$ cat src/rtl/int_ctrl_pkg.sv
// Shared constants for the external interrupt controller: register map, FSM encoding
// and reset polarity.
package int_ctrl_pkg;

  localparam logic RstEnable  = 1'b1;
  localparam logic RstDisable = 1'b0;

  localparam logic [1:0] IntcMask = 2'd0;
  localparam logic [1:0] IntcPend = 2'd1;
  localparam logic [1:0] IntcStat = 2'd2;

  typedef enum logic [1:0] {
    StIdle    = 2'd0,
    StReq     = 2'd1,
    StService = 2'd2
  } intc_state_e;

endpackage

$ cat src/rtl/int_ctrl_prio_enc.sv
// Lowest-index-first priority encoder; also reused by the exception-cause logic.
module int_prio_enc #(
  parameter int unsigned NUM_IRQ = 16,
  localparam int unsigned IdW    = $clog2(NUM_IRQ)
) (
  input  logic [NUM_IRQ-1:0] req_i,
  output logic               valid_o,
  output logic [IdW-1:0]     id_o
);

  always_comb begin
    valid_o = |req_i;
    id_o    = '0;
    // Scan downwards so the lowest set index is the last one written.
    for (int i = NUM_IRQ - 1; i >= 0; i--) begin
      if (req_i[i]) id_o = IdW'(i);
    end
  end

endmodule

$ cat src/rtl/int_ctrl.sv
// External interrupt controller: synchronise, latch rising edges as pending, mask,
// prioritise and hand one request at a time to the core with an ack/EOI handshake.
module int_ctrl
  import int_ctrl_pkg::*;
#(
  parameter int unsigned NUM_IRQ     = 16,
  parameter int unsigned SYNC_STAGES = 2,
  localparam int unsigned IdW        = $clog2(NUM_IRQ)
) (
  input  logic               clk,
  input  logic               rst,
  input  logic [NUM_IRQ-1:0] int_i,
  input  logic               reg_we_i,
  input  logic [1:0]         reg_addr_i,
  input  logic [31:0]        reg_wdata_i,
  output logic [31:0]        reg_rdata_o,
  output logic               irq_o,
  output logic [IdW-1:0]     irq_id_o,
  input  logic               irq_ack_i,
  input  logic               eoi_i
);

  logic [SYNC_STAGES-1:0][NUM_IRQ-1:0] sync_q, sync_d;
  logic [NUM_IRQ-1:0] prev_q, prev_d;
  logic [NUM_IRQ-1:0] pend_q, pend_d;
  logic [NUM_IRQ-1:0] mask_q, mask_d;
  logic [NUM_IRQ-1:0] rise, eligible, ack_clr, clr;
  intc_state_e        state_q, state_d;
  logic               irq_q, irq_d;
  logic [IdW-1:0]     id_q, id_d;
  logic [IdW-1:0]     active_q, active_d;
  logic               enc_valid;
  logic [IdW-1:0]     enc_id;

  logic unused_wdata;
  assign unused_wdata = ^reg_wdata_i[31:NUM_IRQ];

  assign eligible = pend_q & mask_q;

  int_prio_enc #(
    .NUM_IRQ (NUM_IRQ)
  ) u_prio_enc (
    .req_i   (eligible),
    .valid_o (enc_valid),
    .id_o    (enc_id)
  );

  always_comb begin
    sync_d = {sync_q[SYNC_STAGES-2:0], int_i};
    prev_d = sync_q[SYNC_STAGES-1];
    rise   = sync_q[SYNC_STAGES-1] & ~prev_q;
  end

  always_comb begin
    state_d  = state_q;
    irq_d    = irq_q;
    id_d     = id_q;
    active_d = active_q;
    ack_clr  = '0;
    unique case (state_q)
      StIdle: begin
        if (enc_valid) begin
          state_d = StReq;
          irq_d   = 1'b1;
          id_d    = enc_id;
        end
      end
      StReq: begin
        if (irq_ack_i) begin
          active_d = id_q;
          ack_clr  = NUM_IRQ'(1) << id_q;
          irq_d    = 1'b0;
          state_d  = StService;
        end else if (!enc_valid) begin
          irq_d   = 1'b0;
          state_d = StIdle;
        end else begin
          // Re-evaluated every cycle so a higher-priority arrival pre-empts.
          id_d = enc_id;
        end
      end
      StService: begin
        if (eoi_i) state_d = StIdle;
      end
      default: state_d = StIdle;
    endcase
  end

  always_comb begin
    clr = ack_clr;
    if (reg_we_i && reg_addr_i == IntcPend) clr = clr | reg_wdata_i[NUM_IRQ-1:0];
    // Set beats clear.
    pend_d = (pend_q & ~clr) | rise;
    mask_d = mask_q;
    if (reg_we_i && reg_addr_i == IntcMask) mask_d = reg_wdata_i[NUM_IRQ-1:0];
  end

  always_ff @(posedge clk) begin
    if (rst == RstEnable) begin
      sync_q   <= '0;
      prev_q   <= '0;
      pend_q   <= '0;
      mask_q   <= '0;
      state_q  <= StIdle;
      irq_q    <= 1'b0;
      id_q     <= '0;
      active_q <= '0;
    end else begin
      sync_q   <= sync_d;
      prev_q   <= prev_d;
      pend_q   <= pend_d;
      mask_q   <= mask_d;
      state_q  <= state_d;
      irq_q    <= irq_d;
      id_q     <= id_d;
      active_q <= active_d;
    end
  end

  always_comb begin
    reg_rdata_o = '0;
    unique case (reg_addr_i)
      IntcMask: reg_rdata_o[NUM_IRQ-1:0] = mask_q;
      IntcPend: reg_rdata_o[NUM_IRQ-1:0] = pend_q;
      IntcStat: begin
        reg_rdata_o[0]         = irq_q;
        reg_rdata_o[2:1]       = state_q;
        reg_rdata_o[4 +: IdW]  = active_q;
      end
      default: reg_rdata_o = '0;
    endcase
  end

  assign irq_o    = irq_q;
  assign irq_id_o = id_q;

endmodule

$ cat config.mk
export PLATFORM = ihp-sg13g2
export DESIGN_NAME = int_ctrl
export DESIGN_NICKNAME = d
export VERILOG_FILES = /design/src/rtl/int_ctrl_pkg.sv /design/src/rtl/int_ctrl_prio_enc.sv /design/src/rtl/int_ctrl.sv
export SDC_FILE = /design/constraint.sdc
export NUM_CORES = 1
export LEC_CHECK = 0
export BUFFER_PORTS_ARGS = -buffer_cell sg13g2_buf_2
export CAP_MARGIN = 30
export CORE_UTILIZATION = 30
export CTS_CLUSTER_DIAMETER = 200
export DETAILED_ROUTE_END_ITERATION = 10
export MAX_ROUTING_LAYER = Metal4
export PLACE_DENSITY = 0.5
export SYNTH_ARGS = -nofsm -noshare
export SYNTH_HDL_FRONTEND = slang
export SYNTH_SLANG_ARGS = --single-unit
$ cat constraint.sdc
create_clock -name clk -period 1.2 [get_ports clk]
set_clock_uncertainty 0.1 [all_clocks]
set_input_delay 0.24 -clock clk [delete_from_list [all_inputs] [get_ports clk]]
set_output_delay 0.24 -clock clk [all_outputs]
set_load 0.005 [all_outputs]
==> results of run 1 <==
## cells in the final DEF (no fill, tap or decap), drive strengths merged
cell type,count
a21o,2
a21oi,52
a221oi,8
a22oi,12
and2,5
and3,1
buf,181
dfrbpq,91
dlygate4sd3,16
inv,10
mux2,1
nand2,91
nand2b,37
nand3,11
nand3b,2
nand4,4
nor2,5
nor2b,61
nor3,4
o21ai,20
or2,3
tiehi,91
tielo,16
## worst paths after layout
| check | start | to | slack (ns) | depth (start not counted) |
|---|---|---|---|---|
| min | reg_wdata_i[0] | mask_q[0] | 0.03 | 3 |
| max reg2reg | mask_q[2] | irq_id_o[1] | -0.03 | 6 |
| max | mask_q[7] | reg_rdata_o[7] | -0.04 | 5 |
| min reg2reg | sync_d[26] | prev_d[10] | 0.15 | 1 |
## cells by family after synthesis
family / Yosys count / synth area share
DFF: 91 / 0.584
buffers and inverters: 43 / 0.0433
AOI/OAI and AO/OA: 94 / 0.121
and+or+nand+nor: 224 / 0.247
other: 2 / 0.00190
muxes: 1 / 0.00238
## power by group through the flow
stage	Sequential, mW	Combinational (mW)	Clock [mW]
final	4.28	0.470	2.91
after global routing	4.29	0.525	3.08
after CTS	4.27	0.438	2.97
after detailed placement	4.31	0.395	0
after global placement	4.31	0.391	0
after floorplan	4.31	0.216	0
## per-layer routing
metal	share of wire	wire, µm	vias to the layer above	GRT usage
Metal1	-	-	2007	-
Metal3	0.43	6840	61	0.0911
Metal5	0	0	-	-
Metal4	0.037	591	0	0.00500
Metal2	0.53	8360	1473	0.136
## through the flow
stage	cell area, µm²	instances	setup slack, ns
after CTS	10600	717	-0.0649
after global routing	10900	724	-0.123
final	10900	724	-0.0359
after detailed placement	9410	667	-0.0249
after global placement	9410	667	-0.0115
after floorplan	8390	560	0.107
## worst register-to-register path, stage delays in order, from the launching register on
cell and delay (ns):
dfrbpq_2 0.19, buf_1 0.08, a22oi_1 0.12, nand4_1 0.18
or2_2 0.22, a21o_1 0.12, o21ai_1 0.06
## repair_timing
item | in CTS | in global routing
pin swaps | 7 | 12
hold buffers | 16 | 0
endpoints found under the hold margin | 16 | 0
resized for setup | 19 | 43
setup buffers | 13 | 7
endpoints found under the setup margin | 12 | 23
## area by class of cell
class | instances | area [µm²] | area share
Tie cell | 107 | 777 | 0.0714
Clock buffer | 17 | 749 | 0.0689
Inverter | 5 | 27.2 | 0.00250
Timing Repair Buffer | 180 | 1930 | 0.177
Clock inverter | 5 | 27.2 | 0.00250
Multi-Input combinational cell | 319 | 2880 | 0.265
Sequential cell | 91 | 4490 | 0.413
## state kept, by name (all words and copies together), names as in the netlist
name	flops
mask_q	16
pend_q	16
prev_d	16
prev_q	16
sync_d	16
active_q	4
irq_id_o	4
state_q	2
irq_o	1
==> impl_metrics.env, run 1 <==
export IMPL_synth_warnings=1
export IMPL_drv_fanout=1
export IMPL_path_cells="buf_2 > nor2b_1 > a21oi_1 > o21ai_1 > buf_2"
export IMPL_dieHeight_um=194
export IMPL_finalPower_mw=7.66
export IMPL_drive_gt1_frac=0.203
export IMPL_fin_crit_ns=1.24
export IMPL_netlist_instances=455
export IMPL_routed_wl_mm=15.8
export IMPL_area_growth_pct=42.5
export IMPL_wl_per_cell_um=21.8
export IMPL_clockBufferDepth=2
export IMPL_power_density_nw_per_um2=704
export IMPL_seq_area_frac_synth=0.584
export IMPL_synth_area_top_cells="dfrbpq_1 58%, nand2_1 8.6%, nor2b_1 7.1%"
export IMPL_outcome="finished with violations"
export IMPL_vdd_ir_drop_max_uv=12500
export IMPL_period_share=1.03
export IMPL_worstPathRequired_ns=0.86
export IMPL_rsz0062_at_grt="true"
export IMPL_endpoint_kind="output pin"
export IMPL_drv_cap=0
export IMPL_power_switching_mw=1.16
export IMPL_leakage_nw=923
export IMPL_slowest_stage="dfrbpq_2"
export IMPL_tightest_slew_ns=0.258
export IMPL_vias=3541
export IMPL_synth_top_area_cell="dfrbpq_1"
export IMPL_p_int_mw=6.50
export IMPL_tns_ns=-0.249
export IMPL_cpMostUsedCell="buf_2"
export IMPL_utilization=0.442
export IMPL_holdWs_ns=0.0305
export IMPL_io_buffers=59
export IMPL_firstDrtPassIters=4
export IMPL_synth_seq_cells=91
export IMPL_cts_num_sinks=91
export IMPL_worst_setup_path_type="reg2out"
export IMPL_fillers=1515
export IMPL_slew_headroom=0.897
export IMPL_drc=0
export IMPL_fmax_mhz=809
export IMPL_drv_slew=0
export IMPL_final_antenna_net_count=0
export IMPL_syn_avg_cell_area_um2=16.8
export IMPL_power_share_clock=0.379
export IMPL_path_delay_family="flip-flops"
export IMPL_path_clk_slew_ns=0.03
export IMPL_syn_area_um2=7630
export IMPL_crit_buf_inv=2
export IMPL_grt_pass1_wl_mm=24.2
export IMPL_crit_fanout=2
export IMPL_cts_tree="built"
export IMPL_antenna_found_initial=0
export IMPL_num_antenna_cells=0
export IMPL_grt_pass1_vias=3824
export IMPL_cts_buffers=17
export IMPL_yosysMostFrequentCell="dfrbpq_1"
export IMPL_tap_cells=0
export IMPL_ys_dominant_reg_cell="dfrbpq_1"
export IMPL_hold_viol=0
export IMPL_io_pins=92
export IMPL_grt_start_max_net_pins=17
export IMPL_crit_path_start_kind="register"
export IMPL_comb_power_share=0.061
export IMPL_min_path_type="in2reg"
export IMPL_track_usage=0.0785
export IMPL_violations="max-fanout violations, negative setup slack"
export IMPL_cts_root_buf="buf_8"
export IMPL_fin_ws_ns=-0.0359
export IMPL_synth_distinct_cells=26
export IMPL_start_util=0.310
export IMPL_synth_common_cells="91 x dfrbpq_1, 90 x nand2_1, 60 x nor2b_1"
export IMPL_die_w_um=194
export IMPL_cp_arrival_ns=0.90
export IMPL_dieArea_um2=37800
export IMPL_p_sw_frac=0.152
export IMPL_core_um2=24600
export IMPL_synth_top_cell_area_share=0.584
export IMPL_drt_iter0_drc=158
export IMPL_clkLatencyLatePin_ns=0.29
export IMPL_overflow=0
export IMPL_seqPwrFrac=0.559
export IMPL_rows=41
export IMPL_cts_max_level=4
export IMPL_place_hpwl_mm=13.0
export IMPL_gp_congestion=0.653
export IMPL_setup_violations=11
export IMPL_fin_nets=776
export IMPL_routed_via_density=4.89
export IMPL_cpPeakStageDelay_ns=0.18
Note: power is estimated with default switching activity, not from simulation.
==> inputs of run 2 (changes only) <==
--- a/config.mk
+++ b/config.mk
@@ -10,7 +10,6 @@
 export CORE_UTILIZATION = 30
 export CTS_CLUSTER_DIAMETER = 200
 export DETAILED_ROUTE_END_ITERATION = 10
-export MAX_ROUTING_LAYER = Metal4
 export PLACE_DENSITY = 0.5
 export SYNTH_ARGS = -nofsm -noshare
 export SYNTH_HDL_FRONTEND = slang
==> impl_metrics.env, run 2 (synthesis gave the netlist of run 1 again) <==
export IMPL_routed_wl_mm=15.8
export IMPL_antenna_found_initial=0
export IMPL_final_antenna_net_count=0
export IMPL_min_path_type="in2reg"
export IMPL_firstDrtPassIters=4
export IMPL_slew_headroom=0.895
export IMPL_final_common_cell="tiehi"
export IMPL_clockBufferDepth=2
export IMPL_utilization=0.441
export IMPL_wl_per_cell_um=21.8
export IMPL_area_growth_pct=42.4
export IMPL_cts_max_level=4
export IMPL_crit_fanout=2
export IMPL_fmax_mhz=807
export IMPL_overflow=0
export IMPL_vdd_ir_drop_max_uv=12600
export IMPL_fin_nets=777
export IMPL_crit_path_start_kind="register"
export IMPL_violations="max-fanout violations, negative setup slack"
export IMPL_cp_arrival_ns=0.90
export IMPL_hold_depth=3
export IMPL_die_w_um=194
export IMPL_drv_cap=0
export IMPL_drv_slew=0
export IMPL_holdWs_ns=0.0271
export IMPL_cts_num_sinks=91
export IMPL_fin_crit_ns=1.24
export IMPL_drv_fanout=1
export IMPL_cts_tree="built"
export IMPL_start_util=0.310
export IMPL_track_usage=0.0566
export IMPL_routed_via_density=4.93
export IMPL_dieArea_um2=37800
export IMPL_grt_pass1_wl_mm=24.1
export IMPL_clkLatencyLatePin_ns=0.30
export IMPL_setup_violations=11
export IMPL_cpMostUsedCell="buf_2"
export IMPL_rows=41
export IMPL_worst_r2r_path_depth=6
export IMPL_cpPeakStageDelay_ns=0.18
export IMPL_leakage_nw=923
export IMPL_period_share=1.03
export IMPL_power_density_nw_per_um2=705
export IMPL_drc=0
export IMPL_metal3_length_mm=6.84
export IMPL_fillers=1516
export IMPL_grt_pass1_vias=3810
export IMPL_vias=3572
export IMPL_layout_common_cells="91 x tiehi, 86 x nand2_1, 81 x buf_2"
export IMPL_endpoint_kind="output pin"
export IMPL_fin_ws_ns=-0.0393
export IMPL_route_metal4_wl_um=629
export IMPL_core_um2=24600
export IMPL_grt_start_max_net_pins=17
export IMPL_cts_buffers=17
export IMPL_num_antenna_cells=0
export IMPL_cts_root_buf="buf_8"
export IMPL_tightest_slew_ns=0.262
export IMPL_path_clk_slew_ns=0.03
export IMPL_wl_metal2_mm=8.35
export IMPL_rsz0062_at_grt="true"
export IMPL_io_buffers=59
export IMPL_slowest_stage="dfrbpq_2"
export IMPL_worst_setup_path_type="reg2out"
export IMPL_dieHeight_um=194
export IMPL_outcome="finished with violations"
export IMPL_tap_cells=0
export IMPL_pre_cts_slack_ns=-0.0249
export IMPL_path_cells="buf_2 > nor2b_1 > a21oi_1 > o21ai_1 > buf_2"
export IMPL_io_pins=92
export IMPL_gp_congestion=0.525
export IMPL_place_hpwl_mm=13.0
export IMPL_drt_iter0_drc=176
export IMPL_hold_viol=0
export IMPL_drive_gt1_frac=0.204
export IMPL_worstPathRequired_ns=0.86
[run 2: cell count changes in the layout (fill, tap and decap cells not counted)]
| cell | delta |
|---|---|
| buf_2 | +2 |
| buf_8 | -1 |
[run 2: through the flow]
stage          instances  total power [mW]  area, µm²  TNS [ns]
2_1_floorplan        560              4.52       8390         0
3_3_place_gp         667              4.70       9410    -0.137
3_5_place_dp         667              4.70       9410    -0.425
4_1_cts              717              7.68      10600    -0.359
5_1_grt              725              7.89      10900     -1.02
6_report             725              7.66      10900    -0.264
[run 2: layer usage]
layer	track usage	vias up	share of wire
Metal1	-	2011	-
Metal4	0.00488	6	0.040
Metal3	0.0912	84	0.43
Metal5	0	-	0.00057
Metal2	0.135	1471	0.53
[run 2: final timing paths]
path | startpoint | end | slack (ns)
min | reg_wdata_i[14] | mask_q[14] | 0.03
max | mask_q[7] | reg_rdata_o[7] | -0.04
min reg2reg | sync_d[26] | prev_d[10] | 0.15
max reg2reg | mask_q[2] | irq_id_o[2] | -0.04
[run 2: where the power goes]
part           internal, mW  total, mW  switching, mW
sequential             4.25       4.28         0.0337
combinational         0.240      0.469          0.228
clock                  2.01       2.91          0.905
total                  6.49       7.66           1.17
[run 2: layout make-up]
class	count	area, µm²	share of cell area
clock buffer	17	749	0.0690
sequential	91	4490	0.413
inverter	5	27.2	0.00250
clock inverter	5	27.2	0.00250
tie	107	777	0.0715
multi-input combinational	319	2880	0.265
timing repair buffer	181	1920	0.177
[run 2: critical path: cells and delay by family (launching register included)]
kind                   cells  cell delay [ns]
AND/OR/NAND/NOR            1             0.10
buffers and inverters      2             0.18
flip-flops                 1             0.18
AO/OA/AOI/OAI              2             0.14
[run 2: what timing repair did]
action / CTS / global route
hold buffers: 16 / 0
hold endpoints to repair: 16 / 0
setup buffers: 13 / 8
pin swaps: 7 / 12
resized for setup: 19 / 43
gates cloned: 0 / 0
endpoints found under the setup margin: 12 / 22
